===== src/rtl/ffm_pkg.sv =====
// ffm_pkg: shared constants, FSM state types and status-byte helper for the telemetry hub
package ffm_pkg;
  localparam logic [7:0] SYNC = 8'h7E;
  localparam int NBYTES_DEF = 15;
  localparam int MCX_BYTES = 144;
  localparam int ST_DONE = 7;
  localparam int ST_IDX_HI = 3;
  typedef enum logic [1:0] {IDLE, START, DATA, TAIL} uart_st_t;
  typedef enum logic [2:0] {ORB_SYNC, ORB_DATA, ORB_STAT, ORB_MCX, ORB_MCX_STAT} orb_st_t;
  function automatic logic [7:0] status_byte(input logic done, input logic [3:0] idx);
    status_byte = '0;
    status_byte[ST_DONE] = done;
    status_byte[ST_IDX_HI:0] = idx;
  endfunction
endpackage


===== src/rtl/ffm_uart_rx.sv =====
// ffm_uart_rx: 2-flop synchroniser plus 8N0 UART receiver (LSB first, stop bit not required)
// Ports: clk80, rst (sync, active-high), rx (async line), data (received byte), valid (1-cycle strobe)
module ffm_uart_rx import ffm_pkg::*; #(
  parameter int BAUD_DIV = 16
) (
  input  logic       clk80,
  input  logic       rst,
  input  logic       rx,
  output logic [7:0] data,
  output logic       valid
);
  localparam int CW = $clog2(BAUD_DIV);
  localparam logic [CW-1:0] HALF = CW'(BAUD_DIV / 2 - 1);
  localparam logic [CW-1:0] FULL = CW'(BAUD_DIV - 1);
  logic [1:0] sync;
  uart_st_t st;
  logic [CW-1:0] cnt;
  logic [2:0] nbit;
  // TAIL ends exactly on the next bit boundary so back-to-back bytes without a stop bit stay aligned
  always_ff @(posedge clk80) begin
    if (rst) begin
      sync <= 2'b11;
      st <= IDLE;
      cnt <= '0;
      nbit <= '0;
      data <= '0;
      valid <= 1'b0;
    end else begin
      sync <= {sync[0], rx};
      valid <= 1'b0;
      case (st)
        IDLE: if (!sync[1]) begin
          st <= START;
          cnt <= CW'(1);
        end
        START: if (sync[1]) st <= IDLE;
        else if (cnt == HALF) begin
          st <= DATA;
          cnt <= '0;
          nbit <= '0;
        end else cnt <= cnt + 1'b1;
        DATA: if (cnt == FULL) begin
          cnt <= '0;
          data <= {sync[1], data[7:1]};
          nbit <= nbit + 1'b1;
          if (nbit == 3'd7) begin
            st <= TAIL;
            valid <= 1'b1;
          end
        end else cnt <= cnt + 1'b1;
        TAIL: if (cnt == HALF) begin
          st <= IDLE;
          cnt <= '0;
        end else cnt <= cnt + 1'b1;
        default: st <= IDLE;
      endcase
    end
  end
endmodule


===== src/rtl/ffm_telemetry_hub.sv =====
// ffm_telemetry_hub: four-channel UART sensor poller with a continuous NRZ telemetry framer
// Ports: clk80, rst (sync, active-high); UARTn_RX sensor lines in; UARTn_dRX request pulses out;
//        Orb_serial frame stream out (SYNC, then per channel NBYTES buffer bytes + status, MSB first).
// Macro MCX_EN adds UART7_RX/UART7_dRX, a 144-byte MCX buffer and its bytes + status after channel 3.
module ffm_telemetry_hub import ffm_pkg::*; #(
  parameter int BAUD_DIV   = 16,
  parameter int REQ_PERIOD = 80000,
  parameter int REQ_PULSE  = 16,
  parameter int NBYTES     = NBYTES_DEF,
  parameter int ORB_DIV    = 25
) (
  input  logic clk80,
  input  logic rst,
  input  logic UART1_RX,
  input  logic UART3_RX,
  input  logic UART4_RX,
  input  logic UART5_RX,
  output logic UART1_dRX,
  output logic UART3_dRX,
  output logic UART4_dRX,
  output logic UART5_dRX,
`ifdef MCX_EN
  input  logic UART7_RX,
  output logic UART7_dRX,
`endif
  output logic Orb_serial
);
  localparam int PW = $clog2(REQ_PERIOD);
  localparam int DW = $clog2(ORB_DIV);
  logic [PW-1:0] per_cnt;
  logic req, req_rise;
  logic [3:0] rx_line, rx_valid, done;
  logic [7:0] rx_data [4];
  logic [7:0] rx_buf [4][NBYTES];
  logic [3:0] idx [4];
  logic [7:0] status [4];
  orb_st_t orb_st;
  logic [1:0] orb_ch;
  logic [7:0] orb_bidx, cur, mcx_byte, sr;
  logic [DW-1:0] div;
  logic [2:0] bitc;
  assign rx_line = {UART5_RX, UART4_RX, UART3_RX, UART1_RX};
  assign {UART5_dRX, UART4_dRX, UART3_dRX, UART1_dRX} = {4{req}};
  // count 0 is the cycle the request output rises, so it doubles as the rising-edge strobe
  assign req_rise = per_cnt == '0;
  always_ff @(posedge clk80) begin
    if (rst) begin
      per_cnt <= '0;
      req <= 1'b0;
    end else begin
      per_cnt <= per_cnt == PW'(REQ_PERIOD - 1) ? '0 : per_cnt + 1'b1;
      req <= per_cnt < PW'(REQ_PULSE);
    end
  end
  for (genvar i = 0; i < 4; i++) begin : g_rx
    ffm_uart_rx #(.BAUD_DIV(BAUD_DIV)) u_rx (
      .clk80(clk80),
      .rst(rst),
      .rx(rx_line[i]),
      .data(rx_data[i]),
      .valid(rx_valid[i])
    );
  end
  // a request edge wins over a coincident byte, and idx saturates at NBYTES so extra bytes drop
  always_ff @(posedge clk80) begin
    if (rst) begin
      done <= '0;
      for (int c = 0; c < 4; c++) begin
        idx[c] <= '0;
        for (int j = 0; j < NBYTES; j++) rx_buf[c][j] <= '0;
      end
    end else begin
      for (int c = 0; c < 4; c++) begin
        if (req_rise) begin
          idx[c] <= '0;
          done[c] <= 1'b0;
        end else if (rx_valid[c] && idx[c] != 4'(NBYTES)) begin
          rx_buf[c][idx[c]] <= rx_data[c];
          idx[c] <= idx[c] + 1'b1;
          if (idx[c] == 4'(NBYTES - 1)) done[c] <= 1'b1;
        end
      end
    end
  end
  always_comb
    for (int c = 0; c < 4; c++) status[c] = status_byte(done[c], idx[c]);
`ifdef MCX_EN
  logic [7:0] mcx_data, mcx_idx;
  logic [7:0] mcx_buf [MCX_BYTES];
  logic mcx_valid, mcx_done;
  assign UART7_dRX = req;
  ffm_uart_rx #(.BAUD_DIV(BAUD_DIV)) u_rx7 (
    .clk80(clk80),
    .rst(rst),
    .rx(UART7_RX),
    .data(mcx_data),
    .valid(mcx_valid)
  );
  always_ff @(posedge clk80) begin
    if (rst) begin
      mcx_idx <= '0;
      mcx_done <= 1'b0;
      for (int j = 0; j < MCX_BYTES; j++) mcx_buf[j] <= '0;
    end else if (req_rise) begin
      mcx_idx <= '0;
      mcx_done <= 1'b0;
    end else if (mcx_valid && mcx_idx != 8'(MCX_BYTES)) begin
      mcx_buf[mcx_idx] <= mcx_data;
      mcx_idx <= mcx_idx + 1'b1;
      if (mcx_idx == 8'(MCX_BYTES - 1)) mcx_done <= 1'b1;
    end
  end
  assign mcx_byte = orb_st == ORB_MCX ? mcx_buf[orb_bidx] : {mcx_done, mcx_idx[7:1]};
`else
  assign mcx_byte = SYNC;
`endif
  always_comb
    cur = orb_st == ORB_SYNC ? SYNC :
          orb_st == ORB_DATA ? rx_buf[orb_ch][orb_bidx[3:0]] :
          orb_st == ORB_STAT ? status[orb_ch] : mcx_byte;
  // each byte is fetched live at its first bit; the sequencer then advances to the next byte slot
  always_ff @(posedge clk80) begin
    if (rst) begin
      Orb_serial <= 1'b0;
      div <= '0;
      bitc <= '0;
      sr <= '0;
      orb_st <= ORB_SYNC;
      orb_ch <= '0;
      orb_bidx <= '0;
    end else begin
      div <= div == DW'(ORB_DIV - 1) ? '0 : div + 1'b1;
      if (div == DW'(ORB_DIV - 1)) begin
        Orb_serial <= bitc == '0 ? cur[7] : sr[7];
        sr <= bitc == '0 ? {cur[6:0], 1'b0} : {sr[6:0], 1'b0};
        bitc <= bitc + 1'b1;
        if (bitc == 3'd7) begin
          case (orb_st)
            ORB_SYNC: begin
              orb_st <= ORB_DATA;
              orb_ch <= '0;
              orb_bidx <= '0;
            end
            ORB_DATA: begin
              orb_st <= orb_bidx == 8'(NBYTES - 1) ? ORB_STAT : ORB_DATA;
              orb_bidx <= orb_bidx + 1'b1;
            end
            ORB_STAT: begin
              orb_bidx <= '0;
              orb_ch <= orb_ch + 1'b1;
`ifdef MCX_EN
              orb_st <= orb_ch == 2'd3 ? ORB_MCX : ORB_DATA;
`else
              orb_st <= orb_ch == 2'd3 ? ORB_SYNC : ORB_DATA;
`endif
            end
            ORB_MCX: begin
              orb_st <= orb_bidx == 8'(MCX_BYTES - 1) ? ORB_MCX_STAT : ORB_MCX;
              orb_bidx <= orb_bidx + 1'b1;
            end
            default: orb_st <= ORB_SYNC;
          endcase
        end
      end
    end
  end
endmodule


===== config.mk =====
export PLATFORM = ihp-sg13g2
export DESIGN_NAME = ffm_telemetry_hub
export DESIGN_NICKNAME = d
export VERILOG_FILES = /design/src/rtl/ffm_pkg.sv /design/src/rtl/ffm_uart_rx.sv /design/src/rtl/ffm_telemetry_hub.sv
export SDC_FILE = /design/constraint.sdc
export NUM_CORES = 1
export LEC_CHECK = 0
export BUFFER_PORTS_ARGS = -buffer_cell sg13g2_buf_2
export CAP_MARGIN = 20
export CORE_MARGIN = 20
export CORE_UTILIZATION = 25
export DETAILED_ROUTE_END_ITERATION = 12
export SLEW_MARGIN = 20
export SYNTH_ARGS = -nofsm -noshare
export SYNTH_HDL_FRONTEND = slang
export SYNTH_SLANG_ARGS = --single-unit

===== constraint.sdc =====
create_clock -name clk80 -period 2 [get_ports clk80]
set_input_delay 0.4 -clock clk80 [delete_from_list [all_inputs] [get_ports clk80]]
set_output_delay 0.4 -clock clk80 [all_outputs]
set_load 0.01 [all_outputs]

## After elaboration in Yosys (flattened, before gate mapping)

Memories as Yosys holds them, arrays and structs flattened. A register that Yosys moved wholly into a read port is not among the register bits.
Cells that the tools add are included.

| storage, ports and cells | value |
|---|---|
| memories | 2 |
| flip-flop bits (word level) | 132 |
| word-level logic and storage cells | 1299 |
| input port bits | 6 |
| output and inout bits | 5 |
| memory bits (writable) | 496 |

| cells by class | value |
|---|---|
| equal/unequal tests | 69 |
| add/subtract/negate cells | 17 |
| multiplexer cells | 608 |
| bitwise gates (word level) | 502 |
| order comparisons | 11 |
| reductions and logical operators | 53 |

Memories:

| memory | words | bits a word | read ports | clocked after memory_dff | wr ports | line | RTL |
|---|---|---|---|---|---|---|---|
| rx_buf | 4 | 120 | 1 | 1 | 4 | ffm_telemetry_hub.sv:34 | `logic [7:0] rx_buf [4][NBYTES];` |
| idx | 4 | 4 | 4 | 0 | 4 | ffm_telemetry_hub.sv:35 | `logic [3:0] idx [4];` |

Operators by type and width:

| operator | number |
|---|---|
| $mux 1 | 507 |
| $or 1x1->1 | 488 |
| $mux 120 | 4 |
| $demux 8 s4 | 4 |
| $mux 4 | 24 |
| $mux 8 | 12 |
| $pmux 4 s4 | 4 |
| $mux 2 | 27 |
| $mux 3 | 13 |
| $add 4x1->4 const B | 8 |
| $bmux 8 s4 | 1 |
| $eq 4x4->1 const B | 8 |
| $ne 2x1->1 const B | 16 |
| $pmux 2 s4 | 4 |
| $reduce_and 2->1 | 13 |
| $ge 5x5->1 const B | 5 |
| $not 4->5 | 5 |
| $pmux 3 s2 | 4 |
| $lt 5x1->1 const B | 4 |
| $reduce_and 5->1 | 4 |
| $eq 2x2->1 const B | 9 |
| $add 17x1->17 const B | 1 |
| $eq 17x17->1 const B | 1 |
| $logic_not 17->1 | 1 |
| other kinds (31) | 93 |

## Logic depth before layout (Yosys ltp)

| logic depth | value |
|---|---|
| depth after elaboration | 8 |
| gate-level depth with buffers | 13 |
| mapped depth without buffers | 6 |

## Hierarchy

A second synthesis with hierarchy kept.

| unflattened totals | value |
|---|---|
| cell total of the unflattened synthesis | 3008 |
| area total of the unflattened synthesis | 59997.9 µm² |

Modules (own cells, without submodules):

| module | cells an instance | area each (µm²) | sequential area each (µm²) | instances |
|---|---|---|---|---|
| ffm_telemetry_hub | 2568 | 52700.5 | 26894.9 | 1 |
| ffm_uart_rx at g_rx[0].u_rx ... | 110 | 1836.1 | 979.8 | 3 |
| ffm_uart_rx at g_rx[2].u_rx | 110 | 1789.0 | 979.8 | 1 |

## Worst setup path before layout

OpenSTA, ideal clock, no wires.

| timing | value |
|---|---|
| path kind | flip-flop to flip-flop |
| start point | register per_cnt[7] |
| end point | memory rx_buf[3][37] (netlist bit) |
| required time | 1.878 ns |
| path buffers | 7 |
| clock period less this slack | 1.525 ns |
| stages on the path, launching flop included | 14 |
| arrival time | 1.403 ns |
| setup time | 0.122 ns |
| path slack | 0.475 ns |
| path through | dfrbpq_1 buf_16 nor4_2 and4_1 buf_8 a21o_2 buf_8 a21oi_2 buf_8 buf_16 buf_16 and2_2 buf_8 mux2_1 |

RTL lines:

| what | line | RTL |
|---|---|---|
| start, declared | ffm_telemetry_hub.sv:30 | `logic [PW-1:0] per_cnt;` |
| start signal, assigned | ffm_telemetry_hub.sv:51 | `per_cnt <= per_cnt == PW'(REQ_PERIOD - 1) ? '0 : per_cnt + 1'b1;` |
| end, declared | ffm_telemetry_hub.sv:34 |  |

## Worst setup path after layout

| timing | value |
|---|---|
| start point | register orb_bidx[1] |
| end point | register sr[6] |

| between the ends | value |
|---|---|
| longest elaborated chain between the ends | 7 |

RTL lines:

| what | line | RTL |
|---|---|---|
| start, declared | ffm_telemetry_hub.sv:39 | `logic [7:0] orb_bidx, cur, mcx_byte, sr;` |
| start signal, assigned | ffm_telemetry_hub.sv:146 | `orb_bidx <= orb_bidx + 1'b1;` |
| start signal, assigned | ffm_telemetry_hub.sv:159 | `orb_bidx <= orb_bidx + 1'b1;` |
| $not 4->5 (implied by the code) | ffm_telemetry_hub.sv:119 | `orb_st == ORB_DATA ? rx_buf[orb_ch][orb_bidx[3:0]] :` |
| $bmux 8 s4 | ffm_telemetry_hub.sv:119 |  |
| $mux 8 (implied by the code) (2 in a row) | ffm_telemetry_hub.sv:119 |  |
| $mux 8 | ffm_telemetry_hub.sv:119 |  |
| $mux 8 | ffm_telemetry_hub.sv:118 | `cur = orb_st == ORB_SYNC ? SYNC :` |
| $mux 8 | ffm_telemetry_hub.sv:135 | `sr <= bitc == '0 ? {cur[6:0], 1'b0} : {sr[6:0], 1'b0};` |
| end signal, assigned | ffm_telemetry_hub.sv:135 |  |
| end, declared | ffm_telemetry_hub.sv:39 |  |

Every way passes these cells. The select of a mux whose other input is x is not followed.
A chain may end at the register's enable or synchronous reset.

==> results.json <==
{
  "violations": "max-fanout violations",
  "synth_ff_type": "dfrbpq_1",
  "p_leak_nw": 11100,
  "synth.yosys.seq_area_share": 0.511,
  "fin_crit_sh": 0.918,
  "cts_max_level": 4,
  "die_h_um": 531,
  "r2r_cells": 7,
  "finish.utilization": 0.284,
  "cts_buffer_depth": 3,
  "fin_skew_ps": 54.1,
  "end_kind": "flop",
  "grt_overflow": 0,
  "slew_violations": 0,
  "setup.worst_path.start_class": "flop",
  "fin_crit_ps": 1840,
  "status": "finished, violations left",
  "setup_viol": 0,
  "synth-compound-area-share": 0.0532,
  "ys_ff_latch": 629,
  "ys_types": 43,
  "rsz0062_at_grt": "yes",
  "p_seq_frac": 0.599,
  "r2r_slack_ps": 160,
  "clk_latency_ps": 370,
  "wl_mm": 132,
  "taps": 0,
  "peakVddDrop_uv": 8030,
  "grt_antenna_before_repair": 0,
  "die_x_um": 531,
  "cts.sinks": 629,
  "worstPathRequired_ps": 2180,
  "synth_comb_area_leader": "multiplexers",
  "comb_power_share": 0.017,
  "avgSynthCellArea_um2": 20.8,
  "cts_root_buffer": "buf_16",
  "dr.first_iter.drc_count": 1311,
  "crit_path_end": "sr[6]",
  "netlist_area_mm2": 0.0603,
  "tightest_slew_ps": 463,
  "cts_tree": "built",
  "synthesis.yosys.warnings": 1,
  "switching_share": 0.148,
  "crit_start": "orb_bidx[1]",
  "drv_fanout": 1,
  "p_clk_frac": 0.384,
  "worstSetupPathType": "reg -> reg",
  "syn_inst": 2907,
  "hp-class": "in -> reg",
  "area_growth_pct": 12.8,
  "clkTransAtPathRegs_ps": 30,
  "arrival_ps": 2020,
  "muxShareOfSynthArea": 0.204,
  "place_congestion": 0.481,
  "io_pins": 11,
  "place_worst_setup_slack_ps": 107,
  "num_antenna_cells": 0,
  "fmax_mhz": 544,
  "hpwlAfterDp_mm": 100,
  "critPathMaxFanout": 8,
  "hold_violations": 0,
  "layout_common_cells": "dfrbpq_1 (629), tiehi (629), mux2_1 (436), nor2b_1 (289), nand2_1 (204)",
  "cts_buffers": 96,
  "grtUsageTotal": 0.0598,
  "synthXorXnorAreaFrac": 0.00818,
  "wire_per_inst_um": 36.6,
  "yosys.area_share.simple": 0.143,
  "drive_gt1_frac": 0.0899,
  "drc": 0,
  "grt_pass1_vias": 23000,
  "core_area_mm2": 0.239,
  "vias_per_cell": 6.21,
  "io_buffer_count": 10,
  "setup_slack_ps": 163,
  "fin_nets": 3621,
  "vias": 22400,
  "grt_max_degree": 17,
  "timing.rr.end": "sr[6]",
  "drv_cap": 0,
  "dr.pass1.iters": 5,
  "grt_pass1_wl_mm": 190,
  "setup_tns_ps": 0,
  "start_util": 0.252,
  "internal_power_mw": 24.3,
  "die_area_mm2": 0.282,
  "r2r-start": "orb_bidx[1]",
  "powerDensity_mw_per_mm2": 419,
  "num_rows": 129,
  "final_antenna_net_count": 0,
  "p_sw_mw": 4.23,
  "relSlewSlack": 0.815
}
[power groups by stage]
stage / registers [mW] / logic (mW) / clock network (mW)
final: 17.1 / 0.478 / 11.0
after global routing: 17.1 / 0.534 / 11.5
after CTS: 17.1 / 0.444 / 11.0
after detailed placement: 17.2 / 0.443 / 0
after global placement: 17.2 / 0.441 / 0
after floorplan: 17.2 / 0.386 / 0
[metal layers]
layer,up-vias,routed length (um),track usage
Metal3,462,61400,0.101
Metal5,-,39,0
Metal1,11400,-,-
Metal4,4,3380,0.000131
Metal2,10600,67400,0.141
[logic make-up (layout without fill, tap and decap cells)]
| family | after synthesis | after routing |
|---|---|---|
| other | 1 | 629 |
| XOR/XNOR | 34 | 34 |
| flip-flops | 629 | 629 |
| buffers and inverters | 395 | 475 |
| AO/OA/AOI/OAI | 325 | 325 |
| multiplexers | 552 | 552 |
| AND/OR/NAND/NOR | 971 | 971 |
[how the worst min path moves through the flow]
stage	cells after the start	slack (ps)	startpoint	end
after floorplan	2	260	done[3]	done[3]
after global placement	1	270	g_rx[1].u_rx.sync[0]	g_rx[1].u_rx.sync[1]
after detailed placement	1	270	g_rx[1].u_rx.sync[0]	g_rx[1].u_rx.sync[1]
after CTS	2	130	UART4_RX	g_rx[2].u_rx.sync[0]
after global routing	2	7	UART1_RX	g_rx[0].u_rx.sync[0]
final	2	220	UART1_RX	g_rx[0].u_rx.sync[0]
[what timing repair did]
| item | 4_1_cts | 5_1_grt |
|---|---|---|
| hold endpoints to repair | 0 | 3 |
| setup endpoints to repair | 0 | 168 |
| setup buffers | 0 | 20 |
| resized for setup | 0 | 28 |
| hold buffers | 0 | 3 |
[stage by stage]
stage               instance area [um^2]  power (mW)  std cells  hold WS, ps
detailed placement                 63200        17.7       3495          274
floorplan                          64900        17.6       3535          262
CTS                                67600        28.5       3593          134
finish                             68100        28.5       3615          220
global placement                   63200        17.7       3495          274
global route                       68100        29.1       3615         7.27
[synth_stat cells (all sizes together), types with 3 or more instances]
master,count,share of area
nor2,125,0.015
and2,65,0.010
nand4,21,0.0038
and3,8,0.0017
nand3,93,0.014
inv,25,0.0023
a21oi,133,0.021
a21o,15,0.0032
nor2b,292,0.044
mux4,116,0.073
a221oi,19,0.0046
a22oi,38,0.0068
dfrbpq,629,0.51
nor4,23,0.0056
or3,8,0.0017
nor3,43,0.0071
nand2b,38,0.0059
nand3b,3,0.00063
and4,5,0.0012
buf,370,0.079
or2,27,0.0041
nand2,219,0.027
xor2,16,0.0038
xnor2,18,0.0043
o21ai,120,0.018
mux2,436,0.13
[critical path: stages (launching register included)]
cell      delay, ps
dfrbpq_1        310
inv_2           240
buf_1           310
nor3_1          130
or4_1           240
a21oi_1         190
a221oi_1        130
a221oi_1        150
[sequential cells by signal, indices dropped and copies added (netlist names), 12 cells and up, named ones only]
name and flops:
g_rx.u_rx.cnt 16, idx 16, g_rx.u_rx.nbit 12, rx_buf 480, per_cnt 17, g_rx.u_rx.data 32
[area by class of cell]
type,instances,area [um^2]
Clock buffer,98,4420
Fill cell,15600,171000
Inverter,25,138
Multi-Input combinational cell,1882,24700
Sequential cell,629,30800
Tie cell,629,4570
Timing Repair Buffer,352,3440
Note: power is estimated with default switching activity, not from simulation.
